$ cat src/rtl/refill_ctrl.sv
// Cache miss/refill controller: tag lookup, optional dirty-victim write-back
// burst, line refill burst into the data array, then tag update.
module refill_ctrl #(
  parameter int ATEG_WIDTH    = 7,
  parameter int AINDEX_WIDTH  = 6,
  parameter int CHANNEL_WIDTH = 3,
  parameter int OFFSET_WIDTH  = 2,
  parameter int DATA_WIDTH    = 32
) (
  input  logic                                              clk_i,
  input  logic                                              reset_i,
  input  logic                                              cpu_req_i,
  input  logic                                              cpu_we_i,
  input  logic [ATEG_WIDTH+AINDEX_WIDTH+OFFSET_WIDTH-1:0]   cpu_addr_i,
  output logic                                              cpu_ready_o,
  output logic [CHANNEL_WIDTH-1:0]                          cpu_chan_o,
  output logic [ATEG_WIDTH+AINDEX_WIDTH-1:0]                tag_addr_o,
  output logic                                              tag_wr_o,
  output logic                                              tag_md_o,
  input  logic                                              tag_hit_i,
  input  logic [CHANNEL_WIDTH-1:0]                          tag_chan_i,
  input  logic [ATEG_WIDTH+1:0]                             tag_in_i,
  output logic                                              mem_req_o,
  output logic                                              mem_we_o,
  output logic [ATEG_WIDTH+AINDEX_WIDTH+OFFSET_WIDTH-1:0]   mem_addr_o,
  output logic [DATA_WIDTH-1:0]                             mem_wdata_o,
  input  logic [DATA_WIDTH-1:0]                             mem_rdata_i,
  input  logic                                              mem_ack_i,
  output logic [CHANNEL_WIDTH-1:0]                          dat_chan_o,
  output logic [OFFSET_WIDTH-1:0]                           dat_word_o,
  output logic                                              dat_we_o,
  output logic [DATA_WIDTH-1:0]                             dat_wdata_o,
  input  logic [DATA_WIDTH-1:0]                             dat_rdata_i
);

  localparam int AW  = ATEG_WIDTH + AINDEX_WIDTH + OFFSET_WIDTH;
  localparam int TAW = ATEG_WIDTH + AINDEX_WIDTH;

  typedef enum logic [2:0] {
    S_IDLE,
    S_LOOKUP,
    S_WB,
    S_FILL,
    S_UPDATE,
    S_DONE
  } state_e;

  state_e                    state_q, state_d;
  logic [OFFSET_WIDTH-1:0]   beat_q, beat_d;
  logic [TAW-1:0]            req_ti_q, req_ti_d;
  logic                      req_we_q, req_we_d;
  logic [CHANNEL_WIDTH-1:0]  victim_q, victim_d;
  logic [ATEG_WIDTH-1:0]     vtag_q, vtag_d;

  logic [AINDEX_WIDTH-1:0]   req_idx;
  logic                      last_beat;
  logic                      victim_dirty;

  // Word offset of the CPU address is irrelevant to a whole-line refill.
  logic unused_offset_bits;
  assign unused_offset_bits = ^cpu_addr_i[OFFSET_WIDTH-1:0];

  assign req_idx      = req_ti_q[AINDEX_WIDTH-1:0];
  assign last_beat    = &beat_q;
  assign victim_dirty = tag_in_i[ATEG_WIDTH+1] & tag_in_i[ATEG_WIDTH];

  always_ff @(posedge clk_i or posedge reset_i) begin
    if (reset_i) begin
      state_q  <= S_IDLE;
      beat_q   <= '0;
      req_ti_q <= '0;
      req_we_q <= 1'b0;
      victim_q <= '0;
      vtag_q   <= '0;
    end else begin
      state_q  <= state_d;
      beat_q   <= beat_d;
      req_ti_q <= req_ti_d;
      req_we_q <= req_we_d;
      victim_q <= victim_d;
      vtag_q   <= vtag_d;
    end
  end

  always_comb begin
    state_d     = state_q;
    beat_d      = beat_q;
    req_ti_d    = req_ti_q;
    req_we_d    = req_we_q;
    victim_d    = victim_q;
    vtag_d      = vtag_q;

    cpu_ready_o = 1'b0;
    cpu_chan_o  = '0;
    tag_wr_o    = 1'b0;
    tag_md_o    = 1'b0;
    mem_req_o   = 1'b0;
    mem_we_o    = 1'b0;
    mem_addr_o  = '0;
    mem_wdata_o = '0;
    dat_chan_o  = '0;
    dat_word_o  = '0;
    dat_we_o    = 1'b0;
    dat_wdata_o = '0;

    // The lookup address is forced to zero while reset is held.
    if (reset_i) begin
      tag_addr_o = '0;
    end else if (state_q == S_IDLE) begin
      tag_addr_o = cpu_addr_i[AW-1:OFFSET_WIDTH];
    end else begin
      tag_addr_o = req_ti_q;
    end

    case (state_q)
      S_IDLE: begin
        if (cpu_req_i) begin
          req_ti_d = cpu_addr_i[AW-1:OFFSET_WIDTH];
          req_we_d = cpu_we_i;
          state_d  = S_LOOKUP;
        end
      end

      S_LOOKUP: begin
        if (tag_hit_i) begin
          cpu_ready_o = 1'b1;
          cpu_chan_o  = tag_chan_i;
          tag_wr_o    = req_we_q;
          tag_md_o    = req_we_q;
          state_d     = S_IDLE;
        end else begin
          victim_d = tag_chan_i;
          vtag_d   = tag_in_i[ATEG_WIDTH-1:0];
          beat_d   = '0;
          state_d  = victim_dirty ? S_WB : S_FILL;
        end
      end

      S_WB: begin
        mem_req_o   = 1'b1;
        mem_we_o    = 1'b1;
        mem_addr_o  = {vtag_q, req_idx, beat_q};
        mem_wdata_o = dat_rdata_i;
        dat_chan_o  = victim_q;
        dat_word_o  = beat_q;
        if (mem_ack_i) begin
          beat_d = beat_q + OFFSET_WIDTH'(1);
          if (last_beat) begin
            state_d = S_FILL;
          end
        end
      end

      S_FILL: begin
        mem_req_o  = 1'b1;
        mem_addr_o = {req_ti_q, beat_q};
        dat_chan_o = victim_q;
        dat_word_o = beat_q;
        if (mem_ack_i) begin
          dat_we_o    = 1'b1;
          dat_wdata_o = mem_rdata_i;
          beat_d      = beat_q + OFFSET_WIDTH'(1);
          if (last_beat) begin
            state_d = S_UPDATE;
          end
        end
      end

      // Tag memory picks its FIFO way on this write, which is still victim_q.
      S_UPDATE: begin
        tag_wr_o = 1'b1;
        tag_md_o = req_we_q;
        state_d  = S_DONE;
      end

      S_DONE: begin
        cpu_ready_o = 1'b1;
        cpu_chan_o  = victim_q;
        state_d     = S_IDLE;
      end

      default: begin
        state_d = S_IDLE;
      end
    endcase
  end

endmodule

$ cat config.mk
export PLATFORM = ihp-sg13g2
export DESIGN_NAME = refill_ctrl
export DESIGN_NICKNAME = d
export VERILOG_FILES = /design/src/rtl/refill_ctrl.sv
export SDC_FILE = /design/constraint.sdc
export NUM_CORES = 1
export LEC_CHECK = 0
export ABC_AREA = 1
export BUFFER_PORTS_ARGS = -buffer_cell sg13g2_buf_2
export CAP_MARGIN = 20
export CORE_MARGIN = 20
export CORE_UTILIZATION = 35
export CTS_CLUSTER_DIAMETER = 200
export DETAILED_ROUTE_END_ITERATION = 8
export PLACE_DENSITY = 0.73
export SLEW_MARGIN = 30
export SYNTH_ARGS = -nofsm -noshare
export SYNTH_HDL_FRONTEND = slang
export SYNTH_SLANG_ARGS = --single-unit
$ cat constraint.sdc
create_clock -name clk_i -period 2.8 [get_ports clk_i]
set_clock_uncertainty 0.05 [all_clocks]
set_input_delay 0.14 -clock clk_i [delete_from_list [all_inputs] [get_ports clk_i]]
set_output_delay 0.14 -clock clk_i [all_outputs]
set_load 0.01 [all_outputs]
# Word level (Yosys, flattened, before mapping)

Index checks and enable logic that the tools add are counted.

Divide/modulo/power cells: 0
Equal/unequal tests: 12
Bitwise operators: 2
Reduce and logical (&&, ||, !) cells: 8
Shift operators: 0
Muxes and demuxes: 30
Add/subtract/negate cells: 1
Order comparisons: 0
Multipliers: 0

Operators by type and width:

| kind                  | count |
|---|---|
| $mux W32              | 3 |
| $pmux W15 S2          | 1 |
| $mux W13              | 2 |
| $mux W3               | 7 |
| $pmux W3 S5           | 1 |
| $ne A2 B2 Y1 const B  | 6 |
| $mux W2               | 4 |
| $mux W1               | 7 |
| $eq A3 B2 Y1 const B  | 2 |
| $eq A3 B3 Y1 const B  | 2 |
| $pmux W1 S2           | 3 |
| $pmux W3 S2           | 1 |
| $reduce_and A2 Y1     | 3 |
| $reduce_and A5 Y1     | 1 |
| $pmux W2 S2           | 1 |
| $eq A3 B1 Y1 const B  | 1 |
| $logic_not A3 Y1      | 1 |
| $reduce_and A3 Y1     | 1 |
| $add A2 B1 Y2 const B | 1 |
| $ne A2 B1 Y1 const B  | 1 |
| $reduce_bool A2 Y1    | 1 |
| $reduce_or A2 Y1      | 1 |
| $and A1 B1 Y1         | 1 |
| $not A1 Y1            | 1 |

Bits in latches: 0
Memory bits (writable): 0
Output and inout bits: 106
Memory bits (read-only): 0
Register bits after elaboration: 29
Word-level logic and storage cells: 59
Bits of input ports: 97
Memories kept: 0

# Longest topological paths before layout

Gate-level depths: netlist of the first run.

Word-level depth: 4
Gate-level depth with buffers: 7

# Least setup slack after synthesis of the first run

No wires, ideal clock.

Kind: input to output
Start: input port reset_i
End: output port tag_addr_o[10]
Arrival: 1,011 ps
Stages: 4
Slack: 1,599 ps
Cell sequence: inv_1 > buf_1 > o21ai_1 > a21oi_1

Longest elaborated chain between the ends: 1

Ends and longest elaborated chain:

| what               | line | RTL |
|---|---|---|
| start: declaration | 11   | `input logic reset_i,` |
| $mux W13           | 107  | `if (reset_i) begin` |
| end: declaration   | 17   | `output logic [ATEG_WIDTH+AINDEX_WIDTH-1:0] tag_addr_o,` |

No other way between the ends.

# Final worst setup path of the first run

Start: register state_q[1]
End: output port tag_addr_o[12]

Longest elaborated chain between the ends: 3

Ends and longest elaborated chain:

| what                     | line | RTL |
|---|---|---|
| start: declaration       | 48   | `state_e state_q, state_d;` |
| start signal: assignment | 76   | `state_q <= state_d;` |
| $logic_not A3 Y1         | 109  | `end else if (state_q == S_IDLE) begin` |
| $mux W13                 | 109  |  |
| $mux W13                 | 107  |  |

No other way between the ends.

==> out/summary.txt, run 1 <==
Critical Path AT -> 1.52 ns
FMAX -> 586 MHz
Fin. Hold Viols -> 0
CP startpoint -> state_q[1]
Largest net degree at the start of global routing -> 9
I/O pin cnt -> 203
Flop-to-flop setup slack -> 1.49 ns
Hold Path Class -> input port to register
Vias in the first global route -> 2387
CTS tree -> built
P_leak -> 308 nW
DPL Wire Length -> 11400 µm
GR Overflow Total -> 0
Yosys Warn Count -> 1
#FFs+latches synth -> 29
Starting Density -> 36.4%
Hold endpoint -> vtag_q[5]
Final setup vio count -> 0
Initial antenna violation count -> 0
Clock Tree Buf Depth -> 2
Commonest non-fill, non-tap cell in the layout -> buf_2
Synth Cell Area -> 3640 µm²
CTS Root Cell -> buf_4
Antenna Nets Post-Route -> 0
Crit Path Class -> register to output pin
Clock Sinks -> 29
Gpl congestion -> 0.556
Area of the die -> 20200 µm²
All-Layer GR Usage -> 8.30%
Vias -> 2420
Hold buffers post-CTS -> 0
Rel. slew slack -> 84.8%
Slew @ Worst Pin -> 0.380 ns
HP Start -> tag_in_i[5]
Global-route wire length before repair -> 17800 µm
Unrepaired setup endpoints after global routing -> no
Via-to-Cell Ratio -> 4.81
Postcts setup bufs -> 0
R2R Path End -> req_ti_q[9]
DRC viols -> 0
Peak fanout along the critical path -> 8
CP startpoint kind -> register
# port buffers -> 200
Pre-antenna DRT Iters -> 5
Commonest cells after routing, fill and taps aside -> buf_2, nor2b_1, inv_1
Initial DRC Count -> 123
Syn Area/Cell -> 12.9 µm²
Final worst path period need -> 1.71 ns
Share of layout cells above drive strength 1 -> 43.5%
Period utilisation layout -> 60.9%
Chip height -> 142 µm
FF-to-FF Start -> state_q[1]
Resize count post-CTS -> 0
Area grow syn2layout -> 53.6%
Clock Latency Late Sink -> 0.22 ns
CTS buffer count -> 9
Post-synthesis sequential area ratio -> 39.0%
Synth Net Count -> 379
MaxCap Viol Count -> 0
Net count, final -> 599
Max-fanout violation count -> 0
Fin util -> 56.0%
Reg2Reg Depth -> 4
Total negative slack -> 0 ns
Chip width -> 142 µm
Hold depth -> 3
Fill count -> 612
Setup crit end kind -> output pin
Yosys cell types -> 19
# Taps -> 0
Top FF cell, synth -> dfrbpq_1
Worst Path Required -> 2.61 ns
Num rows -> 26
Status -> finished, final reports clean
Core footprint -> 10000 µm²
N_diodes -> 0
Gate Count Post-Synth -> 282
Max-slew violation count -> 0
Final WL -> 12700 µm
Clk slew on worst S/H paths -> 0.04 ns
Routed length per instance -> 25.3 µm
Pwr per Cell Area -> 401 nW/µm²
VDD IR max -> 8.51 mV
H-tree depth -> 3
[flip-flops by register name, indices dropped and copies added (netlist names)]
name and count:
req_ti_q 13, victim_q 3, beat_q 2, state_q 3
req_we_q 1, vtag_q 7
[power breakdown]
part	total [mW]	switching (mW)	internal, mW
Sequential	0.893	0.0674	0.826
Clock	0.218	0.0977	0.120
Combinational	1.13	0.643	0.489
[through the flow]
step | worst slack (ns) | power (mW) | area (µm²) | hold WS [ns] | std cells
finish | 1.09 | 2.24 | 5600 | 0.0444 | 503
global route | 0.949 | 2.40 | 5600 | 0.0300 | 503
CTS | 1.10 | 2.27 | 5600 | 0.0372 | 503
detailed placement | 1.34 | 2.05 | 5450 | 0.235 | 491
global placement | 1.39 | 2.02 | 5450 | 0.232 | 491
floorplan | 1.60 | 1.55 | 3640 | 0.200 | 282
[cells by family (layout without fill, tap and decap cells)]
| family | Yosys count | after routing | share of synthesized area, % |
|---|---|---|---|
| AO/OA/AOI/OAI | 58 | 58 | 14.4 |
| AND/OR/NAND/NOR | 129 | 129 | 30.1 |
| buffers and inverters | 56 | 277 | 11.5 |
| multiplexers | 10 | 10 | 4.98 |
| flip-flops | 29 | 29 | 39.0 |
[layout make-up]
type | instances | area (µm²) | area share, %
timing repair buffer | 225 | 2000 | 35.7
multi-input combinational | 197 | 1800 | 32.2
sequential | 29 | 1420 | 25.4
inverter | 40 | 229 | 4.09
clock buffer | 9 | 131 | 2.33
clock inverter | 3 | 16.3 | 0.292
[Yosys cell counts (4+ instances only)]
master    number  area [µm²]
nor2b_1       67         608
inv_1         36         196
o21ai_1       35         318
nand2_1       31         225
dfrbpq_1      29        1420
a21oi_1       23         209
nor2_1        19         138
mux2_1        10         181
buf_2          6        54.4
buf_1          5        36.3
nand3_1        4        36.3
nor2_2         4        43.5
[worst max-delay path, cell delays in order (launching register included)]
cell and delay (ns):
dfrbpq_1 0.22, nor2_1 0.14, nand2_2 0.16, buf_1 0.17
buf_1 0.15, buf_1 0.17, o21ai_1 0.12, a21oi_1 0.06
buf_2 0.10
[how the worst max path moves through the flow]
stage / end / slack [ns]
2_1_floorplan: tag_addr_o[10] / 1.60
3_3_place_gp: tag_addr_o[12] / 1.39
3_5_place_dp: tag_addr_o[12] / 1.34
4_1_cts: tag_addr_o[12] / 1.10
5_1_grt: dat_wdata_o[19] / 0.95
6_report: tag_addr_o[12] / 1.09
[layer usage]
metal   track usage [%]  wire length (µm)
Metal5                0                 0
Metal3             12.2              5470
Metal4                0               153
Metal2             22.3              7120
(Power assumes the default switching activity.)
==> run 2: changes to the inputs <==
Settings changed: PLACE_DENSITY 0.73 to 0.76.
Clock period 2.8 ns to 1.5 ns, I/O delays scaled along.
==> run 2 against run 1 <==
Net effect: power up 91%; clock-buffer cell count unchanged; cell count rose by 4.2%; critical path depth grew 1; wire length is 2.6% higher; die area stayed put; critical endpoint is now mem_wdata_o[15].
==> out/summary.txt, run 2 (synthesized netlist as in run 1, its figures left out) <==
Metal2 wire length -> 7130 µm
Reg2Reg Depth -> 5
H-tree depth -> 3
Max-fanout violation count -> 0
Wire length on Metal3 -> 5750 µm
Clock Latency Late Sink -> 0.22 ns
FF/Latch Area -> 1420 µm²
Crit-path max cell delay -> 0.22 ns
Share of layout cells above drive strength 1 -> 43.5%
Fin. Hold Viols -> 0
Cell depth of the worst setup path -> 9
Post-route cell area -> 5950 µm²
Commonest cells after routing, fill and taps aside -> buf_2, nor2b_1, inv_1
Area of the die -> 20200 µm²
Largest register FFs -> 13
Peak fanout along the critical path -> 8
Clock Tree Buf Depth -> 2
GR Overflow Total -> 0
Crit path max-delay cell type -> dfrbpq_1
Chip height -> 142 µm
Multi-input gate area -> 1810 µm²
Status -> finished, final reports clean
Antenna Nets Post-Route -> 0
Area grow syn2layout -> 63.2%
Crit Path Class -> register to output pin
MaxCap Viol Count -> 0
Initial antenna violation count -> 0
Critical Path AT -> 1.27 ns
Final setup vio count -> 0
Vias -> 2546
Vias in the first global route -> 2474
P_leak -> 291 nW
VDD IR max -> 8.19 mV
CTS Root Cell -> buf_4
FMAX -> 717 MHz
CTS tree -> built
CTS buffer count -> 9
Hold Path Class -> input port to register
# Taps -> 0
DRC viols -> 0
Starting Density -> 36.4%
Core footprint -> 10000 µm²
Registers with the most flip-flops -> req_ti_q x13, vtag_q x7
Net count, final -> 620
N_diodes -> 0
Clk slew on worst S/H paths -> 0.04 ns
CP cell instances -> inv_2, nor2_2, inv_4, nor2_2, inv_4, buf_1, buf_4, nor2b_1, buf_2
Worst Path Required -> 1.37 ns
Placed cell area -> 5480 µm²
Largest net degree at the start of global routing -> 9
Hold depth -> 2
Biggest register -> req_ti_q
# port buffers -> 200
Max-slew violation count -> 0
Commonest non-fill, non-tap cell in the layout -> buf_2
Gpl congestion -> 0.544
Flop-to-flop setup slack -> 0.36 ns
Metal4 routed WL -> 204 µm
DPL Wire Length -> 11300 µm
Placement Setup Slack -> 0.272 ns
All-Layer GR Usage -> 8.40%
Clock Sinks -> 29
Fill count -> 590
Num rows -> 26
Pwr per Cell Area -> 720 nW/µm²
CP startpoint kind -> register
Via-to-Cell Ratio -> 4.86
CP delay by family, top -> buffers and inverters
Global-route wire length before repair -> 18300 µm
Chip width -> 142 µm
Period utilisation layout -> 93.0%
WHS -> 0.00918 ns
Setup crit end kind -> output pin
Final setup margin -> 0.105 ns
Initial DRC Count -> 146
Final WL -> 13100 µm
I/O pin cnt -> 203
Routed length per instance -> 25.0 µm
Rel. slew slack -> 90.1%
CP bufs+invs -> 6
Slew @ Worst Pin -> 0.248 ns
Final worst path period need -> 1.39 ns
Pre-antenna DRT Iters -> 4
-- run 2: cell count changes in the layout (fill, tap and decap cells not counted), sizes merged --
cell         before  now
dlygate4sd3       0   17
buf             234  238
-- run 2: layout make-up --
type                       instances  share of cell area [%]
timing repair buffer             246                    39.3
multi-input combinational        197                    30.4
sequential                        29                    23.9
inverter                          40                    3.91
clock buffer                       9                    2.20
clock inverter                     3                   0.275
-- run 2: power by group --
group / switching (mW) / internal (mW)
combinational: 1.21 / 0.985
sequential: 0.127 / 1.54
clock: 0.189 / 0.225
total: 1.53 / 2.75
-- run 2: path summary, 6_finish.rpt --
| kind | start | to |
|---|---|---|
| max | state_q[1] | mem_wdata_o[15] |
| min | cpu_addr_i[8] | req_ti_q[6] |
| max reg2reg | state_q[0] | vtag_q[0] |
| min reg2reg | vtag_q[2] | vtag_q[2] |
| max in group asynchronous | reset_i | state_q[2] |
| min in group asynchronous | reset_i | vtag_q[1] |
-- run 2: timing repair --
action / 4_1_cts / 5_1_grt
endpoints found under the setup margin: 0 / 36
resized for setup: 0 / 9
hold endpoints to repair: 16 / 1
hold buffers: 16 / 1
setup buffers: 0 / 2
-- run 2: stage by stage --
step                      TNS (ns)  total power [mW]  utilization, %  instances
after floorplan                  0              2.89               -        282
after global routing      -0.00421              4.58            59.5        524
after global placement           0              3.78            54.8        493
final                            0              4.28            59.5        524
after detailed placement         0              3.83            54.8        493
after CTS                        0              4.27            58.9        521
-- run 2: layer usage --
| metal | GRT usage, % | part of all wire, % |
|---|---|---|
| Metal5 | 0 | 0 |
| Metal4 | 0 | 1.6 |
| Metal3 | 12.8 | 44 |
| Metal2 | 21.9 | 54 |
==> run 3: changes to the inputs <==
Settings changed: CTS_BUF_LIST set to sg13g2_buf_16.
==> run 3 against run 2 <==
Net effect: hold slack improved by 0.030 ns; wire length decreased by 1.4%; critical path type unchanged; die area unchanged; critical endpoint is now mem_wdata_o[2]; cell area decreased by 0.61%; via count decreased by 3.2%; sequential power about the same; setup slack improved by 0.027 ns; clock-buffer cell count unchanged; first-iteration DRC count decreased by 34%; combinational power decreased by 3%; clock power increased to 2.8 times the previous value; global-route usage about the same.
==> out/summary.txt, run 3 (synthesized netlist as in run 1, its figures left out) <==
Switching Power -> 1.62 mW
Switching Share -> 32.6%
GR Util Metal3 -> 13.0%
Placed cell area -> 5480 µm²
FF-to-FF Start -> state_q[0]
Fin. Hold Viols -> 0
GR Overflow Total -> 0
Reg2Reg Depth -> 5
I/O pin cnt -> 203
Initial antenna violation count -> 0
Area of the die -> 20200 µm²
Biggest register -> req_ti_q
Setup crit end kind -> output pin
Max-slew violation count -> 0
Largest register FFs -> 13
Starting Density -> 36.4%
DPL Wire Length -> 11300 µm
GRT Max-Usage Layer -> Metal2
Share of layout cells above drive strength 1 -> 44.6%
All-Layer GR Usage -> 8.41%
Pwr per Cell Area -> 843 nW/µm²
Peak fanout along the critical path -> 8
Critical Path AT -> 1.24 ns
Final worst path period need -> 1.37 ns
Final WL -> 12900 µm
Dpl cells -> 493
Post-route cell area -> 5910 µm²
Placement Setup Slack -> 0.272 ns
# port buffers -> 200
Clock Sinks -> 29
Commonest non-fill, non-tap cell in the layout -> buf_2
Hold buffers post-CTS -> 0
CP delay by family, top -> buffers and inverters
Hold Path Class -> input port to register
Max-fanout violation count -> 0
HP Start -> tag_in_i[2]
Slew @ Worst Pin -> 0.264 ns
Core footprint -> 10000 µm²
Largest net degree at the start of global routing -> 9
Commonest cells after routing, fill and taps aside -> buf_2, nor2b_1, inv_1
Crit-path max cell delay -> 0.22 ns
CP cell instances -> inv_2, nor2_2, inv_2, nor2_2, inv_4, buf_1, buf_1, nor2b_1, buf_2
Registers with the most flip-flops -> req_ti_q x13, vtag_q x7
Net count, final -> 601
Total negative slack -> 0 ns
Clock Power Share -> 23.4%
Cell depth of the worst setup path -> 9
Unrepaired setup endpoints after global routing -> no
Comb power frac -> 43.0%
Clk slew on worst S/H paths -> 0.02 ns
CP bufs+invs -> 6
CTS buffer count -> 9
DRC viols -> 0
N_diodes -> 0
Final setup vio count -> 0
Crit Path Class -> register to output pin
CTS Root Cell -> buf_16
Metal2 Use GR -> 21.7%
Chip height -> 142 µm
Rel. slew slack -> 89.5%
Clock Tree Buf Depth -> 2
Postcts setup bufs -> 0
CP startpoint kind -> register
Resize count post-CTS -> 0
Global-route wire length before repair -> 18100 µm
Antenna Nets Post-Route -> 0
CP startpoint -> state_q[1]
Gpl congestion -> 0.544
# Taps -> 0
Num rows -> 26
Pre-antenna DRT Iters -> 4
Crit path max-delay cell type -> dfrbpq_1
Initial DRC Count -> 96
Status -> finished, final reports clean
WHS -> 0.0390 ns
H-tree depth -> 3
FMAX -> 731 MHz
Routed length per instance -> 25.5 µm
VDD IR max -> 8.54 mV
Sequential Power Share -> 33.6%
P_leak -> 296 nW
Hold depth -> 3
Vias -> 2465
Finished Layout Cells -> 505
Chip width -> 142 µm
Final setup margin -> 0.132 ns
CTS tree -> built
Clock Latency Late Sink -> 0.16 ns
Period utilisation layout -> 91.2%
GR Util Metal4 -> 0%
Worst Path Required -> 1.37 ns
Pint -> 3.36 mW
Vias in the first global route -> 2433
MaxCap Viol Count -> 0
Area grow syn2layout -> 62.2%
Via-to-Cell Ratio -> 4.88
-- run 3: cell count changes in the layout (fill, tap and decap cells not counted), sizes merged --
cell | before | now
buf | 238 | 236
dlygate4sd3 | 17 | 0
-- run 3: layer usage --
layer,up-vias,wire length (µm)
Metal5,-,0
Metal4,0,236
Metal3,37,5730
Metal1,1344,-
Metal2,1084,6920
-- run 3: layout make-up --
type,count,area [µm²]
clock buffers,9,408
fillers,592,4090
multi-input cells,197,1800
clock inverters,3,16.3
repair buffers,227,2030
flip-flops and latches,29,1420
inverters,40,229
-- run 3: final timing paths --
check | slack [ns] | end
setup / recovery | 0.13 | mem_wdata_o[2]
hold / removal | 0.04 | vtag_q[2]
setup reg to reg | 0.34 | req_we_q
hold reg to reg | 0.24 | vtag_q[5]
max in group asynchronous | 0.72 | state_q[2]
min in group asynchronous | 0.17 | req_ti_q[7]
-- run 3: worst register-to-register path, stage by stage (launching register included) --
cell and delay [ns]:
dfrbpq_1 0.22, nor2_1 0.14, nand3_1 0.27, buf_2 0.20, nor2_1 0.10, a21oi_1 0.06
-- run 3: through the flow --
stage	power [mW]	util [%]
detailed placement	3.83	54.8
CTS	5.02	59.0
global route	5.28	59.1
finish	4.98	59.1
global placement	3.78	54.8
floorplan	2.89	-
-- run 3: power groups by stage --
stage,Clock (mW),Sequential (mW),Combinational [mW]
finish,1.17,1.67,2.14
detailed placement,0,1.68,2.14
global placement,0,1.67,2.11
floorplan,0,1.64,1.25
CTS,1.18,1.68,2.16
global route,1.22,1.70,2.36
